===== config.mk =====
export PLATFORM = ihp-sg13g2
export DESIGN_NAME = if_stage_flat
export DESIGN_NICKNAME = d
export VERILOG_FILES = /design/src/rtl/if_stage_if.sv /design/src/rtl/if_stage.sv /design/src/flat_wrapper.sv
export SDC_FILE = /design/constraint.sdc
export NUM_CORES = 1
export LEC_CHECK = 0
export BUFFER_PORTS_ARGS = -buffer_cell sg13g2_buf_2
export CORE_UTILIZATION = 30
export CTS_BUF_LIST = sg13g2_buf_8
export DETAILED_ROUTE_END_ITERATION = 8
export PLACE_DENSITY = 0.59
export SYNTH_ARGS = -nofsm -noshare
export SYNTH_HDL_FRONTEND = slang
export SYNTH_SLANG_ARGS = --single-unit

===== constraint.sdc =====
create_clock -name clk -period 3.8 [get_ports clk]
set_clock_uncertainty 0.1 [all_clocks]
set_input_delay 0.19 -clock clk [delete_from_list [all_inputs] [get_ports clk]]
set_output_delay 0.19 -clock clk [all_outputs]
set_load 0.1 [all_outputs]

===== src/rtl/if_stage_if.sv =====
// Bundle of the fetch stage's memory port, pipeline controls and IF/ID outputs.
interface if_stage_if #(
  parameter int unsigned ADDR_WIDTH = 10,
  parameter int unsigned DATA_WIDTH = 32
);
  logic [ADDR_WIDTH-1:0] imem_addr;
  logic [DATA_WIDTH-1:0] imem_data;
  logic                  stall;
  logic                  redirect;
  logic [31:0]           redirect_pc;
  logic                  halt;
  logic                  go;
  logic [31:0]           pc;
  logic [DATA_WIDTH-1:0] if_id_ir;
  logic [31:0]           if_id_pc4;
  logic                  if_id_valid;
  logic                  halted;
  logic [31:0]           fetch_count;

  modport slave (
    input  imem_data, stall, redirect, redirect_pc, halt, go,
    output imem_addr, pc, if_id_ir, if_id_pc4, if_id_valid, halted, fetch_count
  );

  modport master (
    output imem_data, stall, redirect, redirect_pc, halt, go,
    input  imem_addr, pc, if_id_ir, if_id_pc4, if_id_valid, halted, fetch_count
  );
endinterface


===== src/rtl/if_stage.sv =====
// Instruction-fetch stage: PC register, instruction memory addressing and IF/ID latch,
// with redirect/halt/stall control and a RUN/HALTED state machine.
module if_stage #(
  parameter int unsigned ADDR_WIDTH = 10,
  parameter int unsigned DATA_WIDTH = 32,
  parameter logic [31:0] RESET_PC   = 32'h0000_0000
) (
  input  logic        clk,
  input  logic        rst_n,
  if_stage_if.slave   bus
);

  localparam int unsigned PC_WIDTH = 32;

  typedef enum logic {
    ST_RUN    = 1'b0,
    ST_HALTED = 1'b1
  } state_e;

  state_e                state_q, state_d;
  logic [PC_WIDTH-1:0]   pc_q, pc_d;
  logic [DATA_WIDTH-1:0] ir_q, ir_d;
  logic [PC_WIDTH-1:0]   pc4_q, pc4_d;
  logic                  valid_q, valid_d;
  logic [31:0]           count_q, count_d;
  logic [PC_WIDTH-1:0]   pc_plus4;

  assign pc_plus4 = pc_q + PC_WIDTH'(4);

  // State and pipeline register
  always_ff @(posedge clk or negedge rst_n) begin
    if (!rst_n) begin
      state_q <= ST_RUN;
      pc_q    <= RESET_PC;
      ir_q    <= '0;
      pc4_q   <= '0;
      valid_q <= 1'b0;
      count_q <= '0;
    end else begin
      state_q <= state_d;
      pc_q    <= pc_d;
      ir_q    <= ir_d;
      pc4_q   <= pc4_d;
      valid_q <= valid_d;
      count_q <= count_d;
    end
  end

  // Next-state: redirect > halt > stall > fetch while running
  always_comb begin
    state_d = state_q;
    pc_d    = pc_q;
    ir_d    = ir_q;
    pc4_d   = pc4_q;
    valid_d = valid_q;
    count_d = count_q;

    unique case (state_q)
      ST_RUN: begin
        if (bus.redirect) begin
          pc_d    = bus.redirect_pc & 32'hFFFF_FFFC;
          valid_d = 1'b0;
          if (bus.halt) state_d = ST_HALTED;
        end else if (bus.halt) begin
          state_d = ST_HALTED;
          valid_d = 1'b0;
        end else if (!bus.stall) begin
          ir_d    = bus.imem_data;
          pc4_d   = pc_plus4;
          valid_d = 1'b1;
          pc_d    = pc_plus4;
          count_d = count_q + 32'(1);
        end
      end
      ST_HALTED: begin
        valid_d = 1'b0;
        if (bus.go) state_d = ST_RUN;
      end
      default: state_d = ST_RUN;
    endcase
  end

  assign bus.imem_addr   = pc_q[ADDR_WIDTH+1:2];
  assign bus.pc          = pc_q;
  assign bus.if_id_ir    = ir_q;
  assign bus.if_id_pc4   = pc4_q;
  assign bus.if_id_valid = valid_q;
  assign bus.halted      = (state_q == ST_HALTED);
  assign bus.fetch_count = count_q;

endmodule


===== src/flat_wrapper.sv =====
// flat-port wrapper written by rule: the top's interface ports become plain ports
module if_stage_flat 
#(
  parameter int unsigned ADDR_WIDTH = 10,
  parameter int unsigned DATA_WIDTH = 32,
  parameter logic [31:0] RESET_PC   = 32'h0000_0000
)
  (clk, rst_n, bus_imem_data, bus_stall, bus_redirect, bus_redirect_pc, bus_halt, bus_go, bus_imem_addr, bus_pc, bus_if_id_ir, bus_if_id_pc4, bus_if_id_valid, bus_halted, bus_fetch_count);
  if_stage_if #(.ADDR_WIDTH(ADDR_WIDTH), .DATA_WIDTH(DATA_WIDTH)) bus_i ();
  input  logic clk;
  input  logic rst_n;
  input wire logic [$bits(bus_i.imem_data)-1:0] bus_imem_data;
  input wire logic [$bits(bus_i.stall)-1:0] bus_stall;
  input wire logic [$bits(bus_i.redirect)-1:0] bus_redirect;
  input wire logic [$bits(bus_i.redirect_pc)-1:0] bus_redirect_pc;
  input wire logic [$bits(bus_i.halt)-1:0] bus_halt;
  input wire logic [$bits(bus_i.go)-1:0] bus_go;
  output wire logic [$bits(bus_i.imem_addr)-1:0] bus_imem_addr;
  output wire logic [$bits(bus_i.pc)-1:0] bus_pc;
  output wire logic [$bits(bus_i.if_id_ir)-1:0] bus_if_id_ir;
  output wire logic [$bits(bus_i.if_id_pc4)-1:0] bus_if_id_pc4;
  output wire logic [$bits(bus_i.if_id_valid)-1:0] bus_if_id_valid;
  output wire logic [$bits(bus_i.halted)-1:0] bus_halted;
  output wire logic [$bits(bus_i.fetch_count)-1:0] bus_fetch_count;
  assign bus_i.imem_data = bus_imem_data;
  assign bus_i.stall = bus_stall;
  assign bus_i.redirect = bus_redirect;
  assign bus_i.redirect_pc = bus_redirect_pc;
  assign bus_i.halt = bus_halt;
  assign bus_i.go = bus_go;
  assign bus_imem_addr = bus_i.imem_addr;
  assign bus_pc = bus_i.pc;
  assign bus_if_id_ir = bus_i.if_id_ir;
  assign bus_if_id_pc4 = bus_i.if_id_pc4;
  assign bus_if_id_valid = bus_i.if_id_valid;
  assign bus_halted = bus_i.halted;
  assign bus_fetch_count = bus_i.fetch_count;
  if_stage #(.ADDR_WIDTH(ADDR_WIDTH), .DATA_WIDTH(DATA_WIDTH), .RESET_PC(RESET_PC)) u_core (.clk(clk), .rst_n(rst_n), .bus(bus_i));
endmodule

==> metrics.cfg, run 1 <==
[power_and_ir_drop]
fin_total_pwr_mw=5.81
power_density_nw_per_um2=393
irDropWorstVdd_v=0.00559
leakage_nw=1450

[setup_path]
cp-end-kind=flop
startpoint_type=flop
arrival_ps=2230
required_ps=3860
cp-startpoint=u_core.bus.pc[3]
rr_startpoint=u_core.bus.pc[3]
path_max_fanout=8
path_class=flop to flop
ff2ff_path_depth=8
rrSetupSlack_ps=1640

[floorplanning]
nWellTaps=0
start_util_pct=30.7
die_area_um2=51800
die_h_um=228
rows=50
ios=210
die_x_um=228
core_area_um2=36300

[drt]
vias_per_cell=5.80
dr.first_iter.drc_count=256
drc=0
firstDrtPassIters=4
postRouteAntennaNets=0
totalWireLength_mm=27.5
num_vias=5262
wl_per_cell_um=30.3

[hold_path]
hp-start=bus_redirect_pc[4]
hp-class=input pin to flop
min_path_cells=3

[cts]
clkLatencyLatePin_ps=300
cts_sinks=126
post-cts-setup-buffers=0
cts_made_buffers=49
root_buffer=buf_8
clk_path_buf_depth=3
cts_tree=built
htree_levels=5
path_clk_slew_ps=20
post_cts_resize_count=0

[cells_and_area]
drive_gt1_share_pct=28.3
diodes=0
areaGrowthSynthToFinish_pct=32.7
nFillCells=2230
nNetsFinal=978
stdcell_count=908
fin_area_um2=14800

[synthesis]
yosysTopAreaCellShare_pct=55.4
synth.top_cells.by_count=dfrbpq_1, nand2_1, o21ai_1
synth_comb_area_leader=simple AND/OR/NAND/NOR gates
synth-seq-cells=126
syn-instance-count=607
ys.flop_type=dfrbpq_1
synth.area.mux_share_pct=5.21
synthDistinctLibCells=31
synthSimpleGateAreaFrac_pct=17.1
synth.most_common_cell=dfrbpq_1
synth-compound-area-share_pct=8.13
syn_avg_cell_area_um2=18.3
yosysWarnings=1
synth-seq-area-share_pct=55.4
synthXorXnorAreaFrac_pct=7.95
yosysTopAreaCell=dfrbpq_1
synth_area_leaders=dfrbpq_1, mux2_1, xnor2_1
synth.cell_area_um2=11100

[sta]
max_clock_freq_mhz=462
drv_fanout=1
fin_tns_setup_ps=0
worst_pin_slew_ps=456
slew_violations=0
hold_violations=0
holdWs_ps=12.6
min_period_ps=2160
slew_headroom_pct=81.8
rsz0062_at_grt=no
post-route-period-util_pct=56.9
setup_viol=0

[status]
violations=max-fanout violations
status=complete, but fails checks

[placement]
dpl_cell_area_um2=12900
place_hpwl_mm=20.6
finalWeightedCongestion=0.543
portBuffers=203
dp.cells=811

[global_route]
grt_pass1_wl_mm=41.2
antenna_found_initial=0
gr-usage-all-layers_pct=7.02
grt_pass1_vias=5613
grt_max_degree=17
gr-total-overflow=0

[flow_run]
cap_violations=0

-- stage by stage --
stage	utilization (%)	worst slack [ps]
floorplan	-	1940
global placement	35.4	1640
detailed placement	35.4	1640
CTS	40.6	1610
global route	40.7	1430
finish	40.7	1640
-- power breakdown --
group | switching, mW | internal (mW)
sequential | 0.178 | 2.22
clock | 0.450 | 0.942
combinational | 1.60 | 0.409
-- cells by family (layout without fill, tap and decap cells) --
group,Yosys count,in the layout
AO/OA/AOI/OAI,93,93
XOR/XNOR,61,61
buffers and inverters,82,380
flip-flops,126,126
multiplexers,32,32
other,1,4
AND/OR/NAND/NOR,212,212
-- metal layers --
metal	wire [um]	vias to the layer above	part of all wire [%]	GRT usage [%]
Metal2	13900	2445	50	16.3
Metal5	0	-	0	0
Metal1	-	2764	-	-
Metal4	337	0	1.2	0
Metal3	13300	53	48	12.2
-- state kept, by name, summed over array words and instances, names as in the netlist --
register	flops
u_core.bus.if_id_valid	1
u_core.bus.halted	1
u_core.bus.fetch_count	32
u_core.bus.pc	30
u_core.bus.if_id_ir	32
u_core.bus.if_id_pc4	30
-- critical path, stage by stage, from the launching register on --
cell	delay [ps]
dfrbpq_1	270
nand4_1	140
buf_1	190
nor4_2	410
buf_1	250
buf_1	180
nand4_1	230
xnor2_1	170
o21ai_1	90
-- final timing paths --
path                                                  to
worst max-delay path            u_core.bus.if_id_pc4[22]
worst min-delay path                    u_core.bus.pc[4]
worst max register to register  u_core.bus.if_id_pc4[22]
worst min register to register  u_core.bus.if_id_pc4[30]
max in group asynchronous        u_core.bus.if_id_pc4[2]
min in group asynchronous       u_core.bus.if_id_pc4[16]
-- cell usage in the layout (no fill, tap or decap), drive strengths merged --
cell,synthesis,final
a21o,8,8
a21oi,13,13
a221oi,2,2
a22oi,12,12
and2,6,6
and3,2,2
buf,60,310
dfrbpq,126,126
dlygate4sd3,0,46
inv,22,24
mux2,32,32
nand2,69,69
nand2b,5,5
nand3,45,45
nand3b,2,2
nand4,25,25
nor2,27,27
nor2b,2,2
nor3,10,10
nor4,9,9
o21ai,58,58
or2,3,3
or3,5,5
or4,2,2
tielo,1,4
xnor2,39,39
xor2,22,22
-- area by class of cell --
cell class	instances	area [um^2]	share of cell area, %
Clock buffer	49	1160	7.82
Clock inverter	2	10.9	0.0737
Inverter	22	120	0.810
Multi-Input combinational cell	398	4280	28.9
Sequential cell	126	6170	41.8
Tie cell	4	29.0	0.196
Timing Repair Buffer	307	3010	20.4
-- repair_timing --
action,4_1_cts,5_1_grt
endpoints found under the setup margin,0,0
hold buffers,44,2
hold endpoints to repair,43,2
Power figures use the tool's default switching activity.
==> run 2: changes to the inputs <==
- clock period: 3.8 -> 2 ns (I/O delays scaled with it)
==> metrics.cfg, run 2 (synthesized netlist as in run 1, its figures left out) <==
[global_route]
use_metal4_pct=0
gr-usage-all-layers_pct=7.20
grt_max_degree=17
grt_pass1_vias=5726
antenna_found_initial=0
grt.busiest_layer=Metal2
grt_util_metal2_pct=17.3
grt_pass1_wl_mm=42.2
gr-total-overflow=0
metal3_usage_pct=12.0

[setup_path]
required_ps=2070
path_max_fanout=8
path_class=input pin to flop
rrSetupSlack_ps=220
cp_num_buf_inv=2
startpoint_type=input pin
slowest_stage=nand4_1
rr_startpoint=u_core.bus.pc[11]
slowest_delay_ps=370
cp-startpoint=bus_halt
endpoint=u_core.bus.fetch_count[21]
critical-path-top-delay-family=simple AND/OR/NAND/NOR gates
path_cells=dlygate4sd3_1 > buf_2 > or4_1 > nor3_2 > nand4_1 > nor3_1 > xor2_1
arrival_ps=1880
cp-end-kind=flop
worstReg2RegEnd=u_core.bus.pc[30]
ff2ff_path_depth=6
path_depth=7

[drt]
wl_per_cell_um=30.4
totalWireLength_mm=28.6
drc=0
dr.first_iter.drc_count=195
postRouteAntennaNets=0
firstDrtPassIters=4
num_vias=5329
vias_per_cell=5.66

[cells_and_area]
areaGrowthSynthToFinish_pct=36.6
multi_input_area_um2=4280
diodes=0
final_common_cell=buf_2
stdcell_count=941
final-seq-area_um2=6170
nNetsFinal=1011
mostFrequentLayoutCells=buf_2, dfrbpq_1, nand2_1, dlygate4sd3_1, buf_1
fin_area_um2=15200
drive_gt1_share_pct=27.7
nFillCells=2212

[floorplanning]
die_h_um=228
die_area_um2=51800
nWellTaps=0
start_util_pct=30.7
ios=210
core_area_um2=36300
die_x_um=228
rows=50

[cts]
root_buffer=buf_8
htree_levels=5
post-cts-setup-buffers=0
cts_tree=built
clk_path_buf_depth=3
hold_buffers=67
post_cts_resize_count=0
path_clk_slew_ps=20
clkLatencyLatePin_ps=300
cts_made_buffers=49
cts_sinks=126

[sta]
hold_violations=0
holdWs_ps=115
slew_violations=0
worst_pin_slew_ps=435
drv_fanout=1
slew_headroom_pct=82.7
min_period_ps=1810
rsz0062_at_grt=no
fin_tns_setup_ps=0
setup_viol=0
post-route-period-util_pct=90.3
max_clock_freq_mhz=554

[status]
status=complete, but fails checks
violations=max-fanout violations

[flow_run]
cap_violations=0

[hold_path]
hp-class=input pin to flop
min_path_cells=4

[placement]
place_hpwl_mm=21.3
dp.cells=823
finalWeightedCongestion=0.545
dpl_cell_area_um2=13000
portBuffers=203

[power_and_ir_drop]
leakage_nw=1430
irDropWorstVdd_v=0.00727
fin_total_pwr_mw=11.1
power_density_nw_per_um2=728

run 2: changes by cell type in the layout (fill, tap and decap cells not counted):
cell and change:
buf_1 +8, dlygate4sd3_1 +21, buf_2 +4
run 2: routing by layer:
metal	routed length [um]	vias up
Metal5	0	-
Metal1	-	2834
Metal4	259	0
Metal2	15000	2446
Metal3	13400	49
run 2: through the flow:
| step | utilization, % | setup WS (ps) |
|---|---|---|
| floorplan | - | 143 |
| global placement | 35.7 | 243 |
| detailed placement | 35.7 | 227 |
| CTS | 41.9 | 185 |
| global route | 41.9 | 56.7 |
| finish | 41.9 | 194 |
run 2: report_power, final:
part | internal (mW) | switching, mW
combinational | 0.803 | 3.06
clock | 1.79 | 0.855
sequential | 4.23 | 0.340
run 2: worst register-to-register path: stages (launching register included):
cell      delay, ps
dfrbpq_1        270
nand4_1         310
nor4_2          200
buf_1           220
nand3_1         290
o21ai_1         160
a22oi_1          90
run 2: worst min path at each step:
| stage | from | to | slack, ps |
|---|---|---|---|
| 2_1_floorplan | bus_halt | u_core.bus.if_id_valid | 60 |
| 3_3_place_gp | bus_halt | u_core.bus.if_id_valid | 160 |
| 3_5_place_dp | bus_halt | u_core.bus.if_id_valid | 160 |
| 4_1_cts | bus_redirect | u_core.bus.pc[3] | 100 |
| 5_1_grt | bus_redirect | u_core.bus.pc[3] | 120 |
| 6_report | bus_redirect | u_core.bus.pc[4] | 110 |
run 2: layout make-up:
cell class                 count  area share (%)
clock buffer                  49            7.60
sequential                   126            40.6
timing repair buffer         340            22.7
tie                            4           0.191
clock inverter                 2          0.0715
multi-input combinational    398            28.1
inverter                      22           0.787
==> run 3: changes to the inputs <==
- CORE_UTILIZATION: 30 -> 53
- PLACE_DENSITY: 0.59 -> 0.91
==> metrics.cfg, run 3 (synthesized netlist as in run 1, its figures left out) <==
[status]
status=complete, but fails checks
violations=max-fanout violations

[placement]
place_hpwl_mm=19.5
portBuffers=203
finalWeightedCongestion=0.593
dpl_cell_area_um2=13000

[cts]
root_buffer=buf_8
clk_path_buf_depth=3
hold_buffers=67
post_cts_resize_count=0
cts_sinks=126
cts_tree=built
clkLatencyLatePin_ps=300
cts_made_buffers=49
htree_levels=5
path_clk_slew_ps=30
post-cts-setup-buffers=0

[sta]
post-route-period-util_pct=90.9
fin_tns_setup_ps=0
setup_viol=0
slew_headroom_pct=84.2
drv_fanout=1
hold_violations=0
max_clock_freq_mhz=550
rsz0062_at_grt=no
slew_violations=0
min_period_ps=1820
worst_pin_slew_ps=397

[drt]
totalWireLength_mm=29.1
wl_per_cell_um=30.9
postRouteAntennaNets=0
num_vias=5754
vias_per_cell=6.10
drc=0
firstDrtPassIters=5
dr.first_iter.drc_count=405

[setup_path]
path_max_fanout=7
arrival_ps=1890
cp-end-kind=flop
cp-startpoint=u_core.bus.pc[10]
path_class=flop to flop
slowest_delay_ps=380
startpoint_type=flop
rr_startpoint=u_core.bus.pc[10]
slowest_stage=nor4_2
required_ps=2070
path_cells=nand4_1 > nor4_2 > buf_2 > buf_1 > a21oi_1 > o21ai_1 > and3_1

[power_and_ir_drop]
power_density_nw_per_um2=731
fin_total_pwr_mw=11.1
leakage_nw=462
irDropWorstVdd_v=0.00914

[global_route]
grt_max_degree=17
grt_pass1_vias=5639
grt_pass1_wl_mm=42.7
gr-usage-all-layers_pct=11.8
gr-total-overflow=0
grt.busiest_layer=Metal2
use_metal4_pct=0.280
grt_util_metal2_pct=31.4
antenna_found_initial=0
metal3_usage_pct=17.2

[floorplanning]
ios=210
die_x_um=180
start_util_pct=55.1
die_h_um=180
die_area_um2=32400
core_area_um2=20200
rows=37
nWellTaps=0

[cells_and_area]
nFillCells=751
diodes=0
areaGrowthSynthToFinish_pct=36.7
fin_util_pct=75.4
final-seq-area_um2=6170
fin_area_um2=15200
drive_gt1_share_pct=27.5
multi_input_area_um2=4280
mostFrequentLayoutCells=buf_2, dfrbpq_1, buf_1, nand2_1, dlygate4sd3_1
final_common_cell=buf_2
nNetsFinal=1013

[hold_path]
hp-class=input pin to flop
hp-start=bus_redirect

[flow_run]
cap_violations=0

## run 3: cell count changes in the layout (fill, tap and decap cells not counted)
cell,change
buf_2,-2
buf_1,+4
## run 3: final timing paths
kind                                       endpoint  cells after the start  slack [ps]
hold / removal                    u_core.bus.pc[21]                      4          70
setup / recovery                  u_core.bus.pc[26]                      7         180
min in group asynchronous   u_core.bus.if_id_pc4[4]                      2         310
max in group asynchronous    u_core.bus.if_id_ir[1]                      5         860
hold reg to reg            u_core.bus.if_id_pc4[26]                      2         180
setup reg to reg                  u_core.bus.pc[26]                      7         180
## run 3: worst max-delay path, delay by kind of cell (launching register included)
| kind | cells | cell delay [ps] |
|---|---|---|
| compound gates | 2 | 250 |
| buf+inv | 2 | 300 |
| flops | 1 | 260 |
| simple gates | 3 | 790 |
## run 3: area by class of cell
type,instances,share of cell area [%]
Timing Repair Buffer,342,22.7
Sequential cell,126,40.5
Clock inverter,2,0.0715
Inverter,22,0.786
Clock buffer,49,7.59
Tie cell,4,0.191
Multi-Input combinational cell,398,28.1
## run 3: stage by stage
| stage | setup slack [ps] | hold WS (ps) | instances |
|---|---|---|---|
| finish | 181 | 66.0 | 943 |
| global route | 69.5 | 89.7 | 943 |
| CTS | 213 | 46.2 | 943 |
| detailed placement | 280 | 148 | 825 |
| global placement | 324 | 145 | 825 |
| floorplan | 143 | 61.4 | 610 |
## run 3: report_power, final
part	internal [mW]	switching, mW
combinational	0.804	3.10
clock	1.79	0.855
sequential	4.23	0.346
total	6.82	4.30
## run 3: per-layer routing
layer   up-vias  part of all wire (%)  routed length [um]
Metal1     2845                     -                   -
Metal3      215                    43               12400
Metal2     2692                    53               15400
Metal5        -                 0.069                  20
Metal4        2                   4.5                1310
